**config.mk**
```make
export PLATFORM = ihp-sg13g2
export DESIGN_NAME = mac_seq
export DESIGN_NICKNAME = d
export VERILOG_FILES = /design/src/rtl/mac_seq.sv
export SDC_FILE = /design/constraint.sdc
export NUM_CORES = 1
export LEC_CHECK = 0
export BUFFER_PORTS_ARGS = -buffer_cell sg13g2_buf_2
export CORE_ASPECT_RATIO = 1.5
export CORE_MARGIN = 17
export CORE_UTILIZATION = 51
export CTS_CLUSTER_SIZE = 6
export DETAILED_ROUTE_END_ITERATION = 8
export PLACE_DENSITY = 0.82
export SYNTH_ARGS = -nofsm -noshare
export SYNTH_HDL_FRONTEND = slang
export SYNTH_SLANG_ARGS = --single-unit
```
**constraint.sdc**
```tcl
create_clock -name clk -period 1.4 [get_ports clk]
set_input_delay 0.14 -clock clk [delete_from_list [all_inputs] [get_ports clk]]
set_output_delay 0.14 -clock clk [all_outputs]
set_load 0.05 [all_outputs]
```
**src/rtl/mac_seq.sv**
```systemverilog
// Multiply-accumulate sequencer: feeds operand pairs to an external mul, sums products via an
// external combinational adder and emits the dot product. Optional macro MAC_SAT_EN saturates acc.
module mac_seq #(
    parameter int MAX_WAIT = 2000
) (
    input  logic        clk,
    input  logic        rst,
    input  logic        in_valid,
    output logic        in_ready,
    input  logic [7:0]  in_a,
    input  logic [7:0]  in_b,
    input  logic        in_last,
    output logic        out_valid,
    input  logic        out_ready,
    output logic [15:0] acc_out,
    output logic        ovf,
    output logic        err,
    output logic [7:0]  mul_a,
    output logic [7:0]  mul_b,
    output logic        mul_start,
    input  logic        mul_busy,
    input  logic [15:0] mul_result,
    output logic [15:0] sum_in_a,
    output logic [15:0] sum_in_b,
    input  logic [15:0] sum_out,
    output logic [2:0]  dbg_state
);

    // Handshakes: a transfer happens on a rising edge where valid && ready are both high.
    // in_valid is only looked at in IDLE; out_valid holds acc_out/ovf stable until out_ready.

    typedef enum logic [2:0] {
        S_IDLE  = 3'd0,
        S_START = 3'd1,
        S_GUARD = 3'd2,
        S_WAIT  = 3'd3,
        S_ACC   = 3'd4,
        S_DONE  = 3'd5,
        S_ERR   = 3'd6
    } state_t;

    localparam int CW = $clog2(MAX_WAIT + 1);

    state_t      r_state;
    state_t      w_next;
    logic [7:0]  r_a;
    logic [7:0]  r_b;
    logic        r_last;
    logic [15:0] r_prod;
    logic [15:0] r_acc;
    logic        r_ovf;
    logic        r_err;
    logic [CW-1:0] r_cnt;
    logic        w_carry;
    logic        w_timeout;

    assign w_carry   = (sum_out < r_acc);
    assign w_timeout = (r_cnt == CW'(MAX_WAIT - 1));

    always_ff @(posedge clk or negedge rst) begin
        if (!rst) r_state <= S_IDLE;
        else      r_state <= w_next;
    end

    always_comb begin
        w_next    = r_state;
        in_ready  = 1'b0;
        mul_start = 1'b0;
        out_valid = 1'b0;
        acc_out   = 16'h0000;
        ovf       = 1'b0;
        sum_in_a  = 16'h0000;
        sum_in_b  = 16'h0000;
        case (r_state)
            S_IDLE: begin
                in_ready = 1'b1;
                if (in_valid) w_next = S_START;
            end
            S_START: begin
                mul_start = 1'b1;
                w_next    = S_GUARD;
            end
            S_GUARD: w_next = S_WAIT;
            S_WAIT: begin
                if (!mul_busy)      w_next = S_ACC;
                else if (w_timeout) w_next = S_ERR;
            end
            S_ACC: begin
                sum_in_a = r_acc;
                sum_in_b = r_prod;
                w_next   = r_last ? S_DONE : S_IDLE;
            end
            S_DONE: begin
                out_valid = 1'b1;
                acc_out   = r_acc;
                ovf       = r_ovf;
                if (out_ready) w_next = S_IDLE;
            end
            S_ERR:   w_next = S_ERR;
            default: w_next = S_IDLE;
        endcase
    end

    always_ff @(posedge clk or negedge rst) begin
        if (!rst) begin
            r_a    <= 8'h00;
            r_b    <= 8'h00;
            r_last <= 1'b0;
            r_prod <= 16'h0000;
            r_acc  <= 16'h0000;
            r_ovf  <= 1'b0;
            r_err  <= 1'b0;
            r_cnt  <= '0;
        end else begin
            case (r_state)
                S_IDLE: begin
                    if (in_valid) begin
                        r_a    <= in_a;
                        r_b    <= in_b;
                        r_last <= in_last;
                    end
                end
                S_GUARD: r_cnt <= '0;
                S_WAIT: begin
                    if (!mul_busy)      r_prod <= mul_result;
                    else if (w_timeout) r_err  <= 1'b1;
                    else                r_cnt  <= r_cnt + 1'b1;
                end
                S_ACC: begin
`ifdef MAC_SAT_EN
                    // Once saturated, the vector stays pinned at full scale.
                    if (w_carry || r_ovf) r_acc <= 16'hFFFF;
                    else                  r_acc <= sum_out;
`else
                    r_acc <= sum_out;
`endif
                    if (w_carry) r_ovf <= 1'b1;
                end
                S_DONE: begin
                    if (out_ready) begin
                        r_acc <= 16'h0000;
                        r_ovf <= 1'b0;
                    end
                end
                default: ;
            endcase
        end
    end

    assign mul_a     = r_a;
    assign mul_b     = r_b;
    assign err       = r_err;
    assign dbg_state = r_state;

endmodule
```
Word level (Yosys, flattened, before mapping)
Index checks and enable logic that the tools add are counted.
- register bits after elaboration: 65
- logic and storage cells: 56
- order comparisons: 1
- reduce and logical (&&, ||, !) cells: 10
- $add $sub $neg: 1
- equal/unequal tests: 13
- mux-type cells: 21
- bitwise operators: 1
- operators by type and width (operator ; count):
    16-bit two-way mux ; 4
    16-bit one-hot mux with 2 select lines ; 1
    11-bit two-way mux ; 2
    11-bit one-hot mux with 2 select lines ; 1
    3-bit one-hot mux with 7 select lines ; 1
    16-bit less-than comparator ; 1
    3-bit two-way mux ; 5
    3-bit AND reduction ; 4
    11-bit by 1-bit adder with 11-bit output (second input constant) ; 1
    11-bit == test (second input constant) ; 1
    2-bit inequality test (second input constant) ; 5
    3-bit == test (second input constant) ; 3
    3-bit by 2-bit == test with 1-bit output (second input constant) ; 2
    1-bit two-way mux ; 6
    2-bit AND reduction ; 3
    2-bit nonzero test ; 2
    3-bit by 1-bit == test with 1-bit output (second input constant) ; 1
    3-bit logical NOT ; 1
    3-bit inequality test (second input constant) ; 1
    1-bit one-hot mux with 2 select lines ; 1
    1-bit NOT ; 1

Depth between registers and ports, before layout
Gate-level depths: netlist (run 1).
- word-level depth: 4
- gate-level depth with buffers: 7
- depth with buffers taken out: 5

Least setup slack after synthesis (run 1)
No wires, ideal clock.
- path type: flip-flop to flip-flop
- start point: register r_state[2], in the netlist dbg_state[2]
- end point: register r_a[0], in the netlist mul_a[0]
- setup slack: -270 ps
- stages on the path, launching flop included: 7
- clock period less this slack: 1670 ps
- path buffers: 3
- data arrival time: 1549 ps
- path through: dfrbpq_1 > buf_2 > nor3_1 > nand2_1 > buf_4 > buf_2 > mux2_1
- longest elaborated chain between the ends: 2
- RTL lines (item ; RTL line ; RTL):
    start: declaration ; 44 ; state_t r_state;
    start signal: assignment ; 62 ; else r_state <= w_next;
    3-bit logical NOT ; 115 ; case (r_state)
    2-bit AND reduction (no line) ; n/a ;
    end signal: assignment ; 118 ; r_a <= in_a;
    end: declaration ; 46 ; logic [7:0] r_a;
Every way passes these cells.
A chain may end at the register's enable or synchronous reset.

Worst setup path after layout (run 1)
- start point: register r_state[2], in the netlist dbg_state[2]
- end point: output sum_in_b[5]
- longest elaborated chain between the ends: 2
- RTL lines (item ; RTL line ; RTL):
    3-bit == test ; 74 ; case (r_state)
    16-bit two-way mux ; 74 ;
    end: declaration ; 24 ; output logic [15:0] sum_in_b,
Every way passes these cells.

==> impl_metrics.csv, run 1 <==
group,metric,value,unit
hold_path,hold_path_end,"r_acc[7]",
drt,wl_metal2,8.67,mm
drt,avgViaCountPerCell,5.57,
pwr,p_comb_share,33.0,%
clock_network,clock_sinks,65,
logic_synthesis,synth_seq_area_share,54.2,%
die,initial_core_util,52.6,%
die,io_pins,126,
worst_setup_path,regToRegStartpoint,"r_cnt[0]",
final_layout,syn2layout_area_growth,46.5,%
clock_network,cts.clk_slew.worst_paths,30,ps
die,die_area,0.0201,sq mm
drt,via_count,3034,
clock_network,clock_latency,330,ps
die,die-width,122,um
pwr,leakage,246,nW
pwr,clkPwrFrac,17.7,%
logic_synthesis,syn-cell-area,0.00587,sq mm
placement,gp_congestion,0.523,
worst_setup_path,cp-start-kind,"flop",
drt,wl_per_cell,26.6,um
drt,firstDrtPassIters,4,
global_route,grt_remaining_overflow,0,
logic_synthesis,yosysTopAreaCell,"dfrbpq_1",
clock_network,h-tree-depth,4,
worst_setup_path,path_class,"flop to primary output",
hold_path,hold_depth,3,
worst_setup_path,rr_worst_depth,5,
outcome,violations,"max-fanout violations",
flow_run,maxCapViolCount,0,
sta,slew_headroom,88.6,%
sta,skew,6.15,ps
drt,drtIter0Drc,182,
sta,maxSlewViolCount,0,
pwr,p_total,8.16,mW
global_route,grt_antenna_before_repair,0,
clock_network,clk_path_buf_depth,2,
hold_path,hp-class,"input pin to flop",
pwr,power_switching,2.46,mW
global_route,grt_max_degree,17,
final_layout,diodes,0,
worst_setup_path,cp_data_arrival_time,1170,ps
worst_setup_path,critPathMaxFanout,8,
worst_setup_path,crit_path_end_kind,"primary output",
clock_network,cts_tree,"built",
sta,rsz0062_at_grt,"no",
pwr,ir_worst_vdd,6.77,mV
sta,clock.fmax,0.762,GHz
final_layout,final_common_cell,"buf_2",
placement,placedCellCount,468,
die,placementRows,34,
pwr,switching_share,30.2,%
logic_synthesis,synth_top_cell_area_share,54.2,%
sta,min_period_over_period,93.7,%
placement,hpwl,10.2,mm
sta,worst_pin_slew,286,ps
clock_network,numCtsBuffers,17,
pwr,pwr-share-seq,49.3,%
sta,final_hold_viol_count,0,
pwr,internal-power,5.70,mW
logic_synthesis,synth_cells,327,
drt,drc,0,
sta,finalCriticalPeriod,1310,ps
final_layout,layout.nets,586,
drt,wl_metal3,5.14,mm
logic_synthesis,ys_warn_count,1,
final_layout,drive_gt1_share,31.0,%
die,die_y,165,um
outcome,status,"finished, violations left",
die,coreArea,0.0112,sq mm
drt,route.metal4.wl,664,um
logic_synthesis,yosysUniqueCellTypes,28,
sta,setup_viol,0,
clock_network,clockRootBuffer,"buf_4",
sta,drv_fanout,1,
logic_synthesis,syn_avg_cell_area,18.0,sq um
placement,io_buffers,125,
logic_synthesis,synth_area_leaders,"dfrbpq_1, mux2_1, and2_1",
global_route,grt_pass1_wl,21.3,mm
final_layout,fin_cells,545,
drt,wl,14.5,mm
hold_path,min_from,"sum_out[7]",
logic_synthesis,synth_seq_cells,65,
global_route,track_usage,9.78,%
global_route,grt_pass1_vias,3002,
final_layout,layout_common_cells,"buf_2, dfrbpq_1, inv_1, and2_1, dlygate4sd3_1",
worst_setup_path,crit-reg2reg-capture,"r_cnt[7]",
die,taps,0,
worst_setup_path,critical_path_required,1260,ps
worst_setup_path,rrSetupSlack,100,ps
pwr,power.density,948,mW/mm^2
final_layout,nFillCells,435,
drt,ant_nets,0,
logic_synthesis,synth.net_count,381,
-- worst max-delay path, cell delays in order, from the launching register on --
cell and delay [ps]:
dfrbpq_2 220, buf_8 90, and2_2 120, buf_16 90, buf_8 80, and2_1 130, buf_8 110
-- worst max path at each step --
stage | from | cells after the start | to
floorplan | dbg_state[2] | 6 | mul_a[0]
global placement | r_cnt[2] | 5 | r_cnt[7]
detailed placement | r_cnt[0] | 5 | r_cnt[7]
CTS | dbg_state[2] | 5 | sum_in_b[5]
global route | dbg_state[2] | 5 | acc_out[15]
finish | dbg_state[2] | 6 | sum_in_b[5]
-- power groups by stage --
stage	logic, mW	registers [mW]	clock network [mW]
after floorplan	1.34	4.35	0
after global placement	2.32	4.00	0
after detailed placement	2.36	4.04	0
after CTS	2.48	4.02	1.45
after global routing	2.86	4.11	1.55
final	2.69	4.02	1.44
-- final cells by class --
type / count / area (sq um) / share of cell area [%]
clock buffers: 17 / 392 / 4.56
clock inverters: 15 / 81.6 / 0.949
inverters: 34 / 187 / 2.17
multi-input cells: 212 / 2380 / 27.7
flip-flops and latches: 65 / 3190 / 37.1
repair buffers: 202 / 2370 / 27.6
-- kinds of logic after synthesis --
logic type	after synthesis	synth area share, %
and+or+nand+nor	126	19.6
DFF	65	54.2
buffers and inverters	50	5.65
AOI/OAI and AO/OA	43	7.77
muxes	35	10.8
xor gates and xnor gates	8	1.98
-- layer usage --
metal	part of all wire, %	up-vias	global-route usage (%)
Metal4	4.6	0	0.813
Metal2	60	1383	28.0
Metal3	36	79	12.2
Metal5	0	-	0
Metal1	-	1572	-
-- through the flow --
stage / setup slack (ps) / instance area (sq um) / hold slack, ps / utilization [%] / setup TNS, ps
after CTS: -23.3 / 8260 / 1.05 / 73.9 / -143
after detailed placement: 161 / 7110 / 275 / 63.7 / 0
after global placement: 226 / 7110 / 282 / 63.7 / 0
final: 87.9 / 8600 / 17.0 / 77.0 / 0
after floorplan: 19.7 / 5880 / 237 / - / 0
after global routing: 2.82 / 8600 / -2.02 / 77.0 / 0
-- flip-flops by register name, indices dropped and copies added (netlist names) --
register / flops
r_acc: 16
r_prod: 16
r_cnt: 11
mul_a: 8
mul_b: 8
dbg_state: 3
err: 1
r_last: 1
r_ovf: 1
-- repair_timing --
| item | 4_1_cts | 5_1_grt |
|---|---|---|
| setup buffers | 1 | 8 |
| endpoints found under the hold margin | 32 | 4 |
| resized for setup | 31 | 30 |
| hold buffers | 32 | 4 |
| pin swaps | 2 | 2 |
| setup endpoints to repair | 46 | 47 |
-- cells in the mapped netlist, drive strengths merged --
| library cell | n |
|---|---|
| mux2 | 35 |
| and2 | 47 |
| a21o | 1 |
| nor2b | 6 |
| xnor2 | 4 |
| nor3 | 8 |
| nor2 | 17 |
| a22oi | 20 |
| nand2b | 15 |
| xor2 | 4 |
| buf | 16 |
| nor4 | 2 |
| nand3b | 7 |
| or2 | 3 |
| a21oi | 4 |
| a221oi | 5 |
| inv | 34 |
| nand3 | 5 |
| nand2 | 11 |
| o21ai | 13 |
| dfrbpq | 65 |
| nand4 | 4 |
| and4 | 1 |
Note: power is estimated with default switching activity, not from simulation.
==> run 2, diff against run 1 <==
--- a/config.mk
+++ b/config.mk
@@ -12,6 +12,7 @@
 export CTS_CLUSTER_SIZE = 6
 export DETAILED_ROUTE_END_ITERATION = 8
 export PLACE_DENSITY = 0.82
+export REMOVE_ABC_BUFFERS = 1
 export SYNTH_ARGS = -nofsm -noshare
 export SYNTH_HDL_FRONTEND = slang
 export SYNTH_SLANG_ARGS = --single-unit
==> impl_metrics.csv, run 2 (synthesis gave the netlist of run 1 again) <==
group,metric,value,unit
worst_setup_path,critPathMaxFanout,8,
outcome,status,"finished, violations left",
pwr,power_switching,2.50,mW
clock_network,clockRootBuffer,"buf_4",
worst_setup_path,path_class,"flop to primary output",
pwr,ir_worst_vdd,8.89,mV
die,initial_core_util,52.6,%
sta,setup_viol,0,
pwr,power.density,974,mW/mm^2
worst_setup_path,slowest_delay,220,ps
global_route,grt_pass1_wl,21.7,mm
hold_path,hp-class,"input pin to flop",
global_route,track_usage,10.0,%
final_layout,layout.nets,582,
sta,maxSlewViolCount,0,
drt,via_count,3178,
die,die_y,165,um
drt,drtIter0Drc,224,
die,die_area,0.0201,sq mm
sta,skew,7.83,ps
drt,ant_nets,0,
final_layout,regArea,0.00319,sq mm
placement,io_buffers,125,
clock_network,cts_tree,"built",
worst_setup_path,cp_slowest_cell,"dfrbpq_2",
worst_setup_path,crit-reg2reg-capture,"r_acc[6]",
worst_setup_path,critical_path_required,1260,ps
sta,finalCriticalPeriod,1330,ps
final_layout,nFillCells,484,
worst_setup_path,crit_path_end_kind,"primary output",
clock_network,h-tree-depth,4,
drt,wl,15.1,mm
drt,avgViaCountPerCell,5.87,
final_layout,syn2layout_area_growth,40.8,%
pwr,switching_share,31.0,%
final_layout,reg.largest.list,"r_acc x16, r_prod x16, r_cnt x11",
placement,hpwl,10.7,mm
clock_network,numCtsBuffers,17,
pwr,clkPwrFrac,18.0,%
hold_path,min_from,"sum_out[7]",
worst_setup_path,cp_data_arrival_time,1190,ps
sta,worst_pin_slew,356,ps
final_layout,fin_cells,541,
placement,gp_congestion,0.464,
final_layout,layout_common_cells,"buf_2, dfrbpq_1, inv_1, and2_1, mux2_1",
final_layout,multi_input_area,0.00236,sq mm
sta,slew_headroom,85.8,%
sta,min_period_over_period,95.3,%
worst_setup_path,regToRegStartpoint,"dbg_state[2]",
flow_run,maxCapViolCount,0,
clock_network,cts.clk_slew.worst_paths,30,ps
final_layout,final_common_cell,"buf_2",
global_route,grt_max_degree,17,
clock_network,clock_sinks,65,
sta,drv_fanout,1,
die,coreArea,0.0112,sq mm
pwr,p_comb_share,31.7,%
global_route,grt_pass1_vias,3046,
global_route,grt_antenna_before_repair,0,
placement,post-place-ws,141,ps
drt,drc,0,
sta,final.hold.worst_slack,21.2,ps
drt,firstDrtPassIters,4,
final_layout,diodes,0,
die,io_pins,126,
sta,final_hold_viol_count,0,
outcome,violations,"max-fanout violations",
worst_setup_path,crit_chain,"nor2_2 > and2_2 > buf_4 > and2_1 > buf_2",
clock_network,clk_path_buf_depth,2,
placement,placedCellCount,474,
die,taps,0,
worst_setup_path,rr_worst_depth,6,
die,placementRows,34,
pwr,pwr-share-seq,50.2,%
sta,fin_ws,65.7,ps
pwr,leakage,249,nW
global_route,grt_remaining_overflow,0,
drt,wl_per_cell,27.8,um
pwr,internal-power,5.56,mW
sta,clock.fmax,0.749,GHz
worst_setup_path,rrSetupSlack,130,ps
hold_path,hold_path_end,"r_acc[7]",
clock_network,clock_latency,330,ps
worst_setup_path,cp-start-kind,"flop",
hold_path,hold_depth,3,
final_layout,drive_gt1_share,29.0,%
final_layout,postLayoutCoreUtil,74.1,%
die,die-width,122,um
run 2: area by class of cell:
class	instances	area share, %
sequential	65	38.5
multi-input combinational	212	28.6
timing repair buffer	198	24.9
clock buffer	17	4.74
inverter	34	2.26
clock inverter	15	0.987
run 2: power by group through the flow:
stage	Sequential [mW]	Combinational (mW)	Clock [mW]
final	4.05	2.56	1.45
after global placement	3.99	2.34	0
after global routing	4.12	2.73	1.55
after floorplan	4.37	1.24	0
after detailed placement	4.03	2.39	0
after CTS	4.01	2.48	1.45
run 2: layer usage:
layer	vias up	part of all wire [%]	global-route usage [%]	wire, um
Metal1	1575	-	-	-
Metal2	1461	59	29.7	8950
Metal3	142	33	11.8	5020
Metal4	0	7.2	0.697	1090
Metal5	-	0	0	0
run 2: worst max-delay path by stage:
| stage | start | to | slack, ps | cells past startpoint |
|---|---|---|---|---|
| finish | dbg_state[0] | sum_in_b[12] | 70 | 5 |
| global route | dbg_state[0] | acc_out[5] | -6 | 5 |
| CTS | dbg_state[0] | sum_in_a[7] | 10 | 5 |
| detailed placement | dbg_state[0] | r_cnt[6] | 140 | 5 |
| global placement | dbg_state[0] | r_cnt[3] | 220 | 5 |
| floorplan | dbg_state[2] | mul_a[0] | -590 | 3 |
run 2: timing repair:
item | 4_1_cts | 5_1_grt
hold buffers | 27 | 6
pin swaps | 1 | 0
endpoints found under the hold margin | 27 | 6
setup buffers | 0 | 2
resized for setup | 9 | 17
setup endpoints to repair | 38 | 42
run 2: worst max-delay path: cells and delay by family, from the launching register on:
family / cells / cell delay, ps
AND/OR/NAND/NOR: 3 / 360
buffers and inverters: 2 / 290
flip-flops: 1 / 220
run 2: per-stage QoR:
stage | power (mW) | setup TNS [ps] | cell area [sq um]
4_1_cts | 7.94 | 0 | 8080
3_5_place_dp | 6.43 | 0 | 7140
5_1_grt | 8.40 | -28.3 | 8270
6_report | 8.06 | 0 | 8270
3_3_place_gp | 6.33 | 0 | 7140
2_1_floorplan | 5.61 | -10540 | 5730
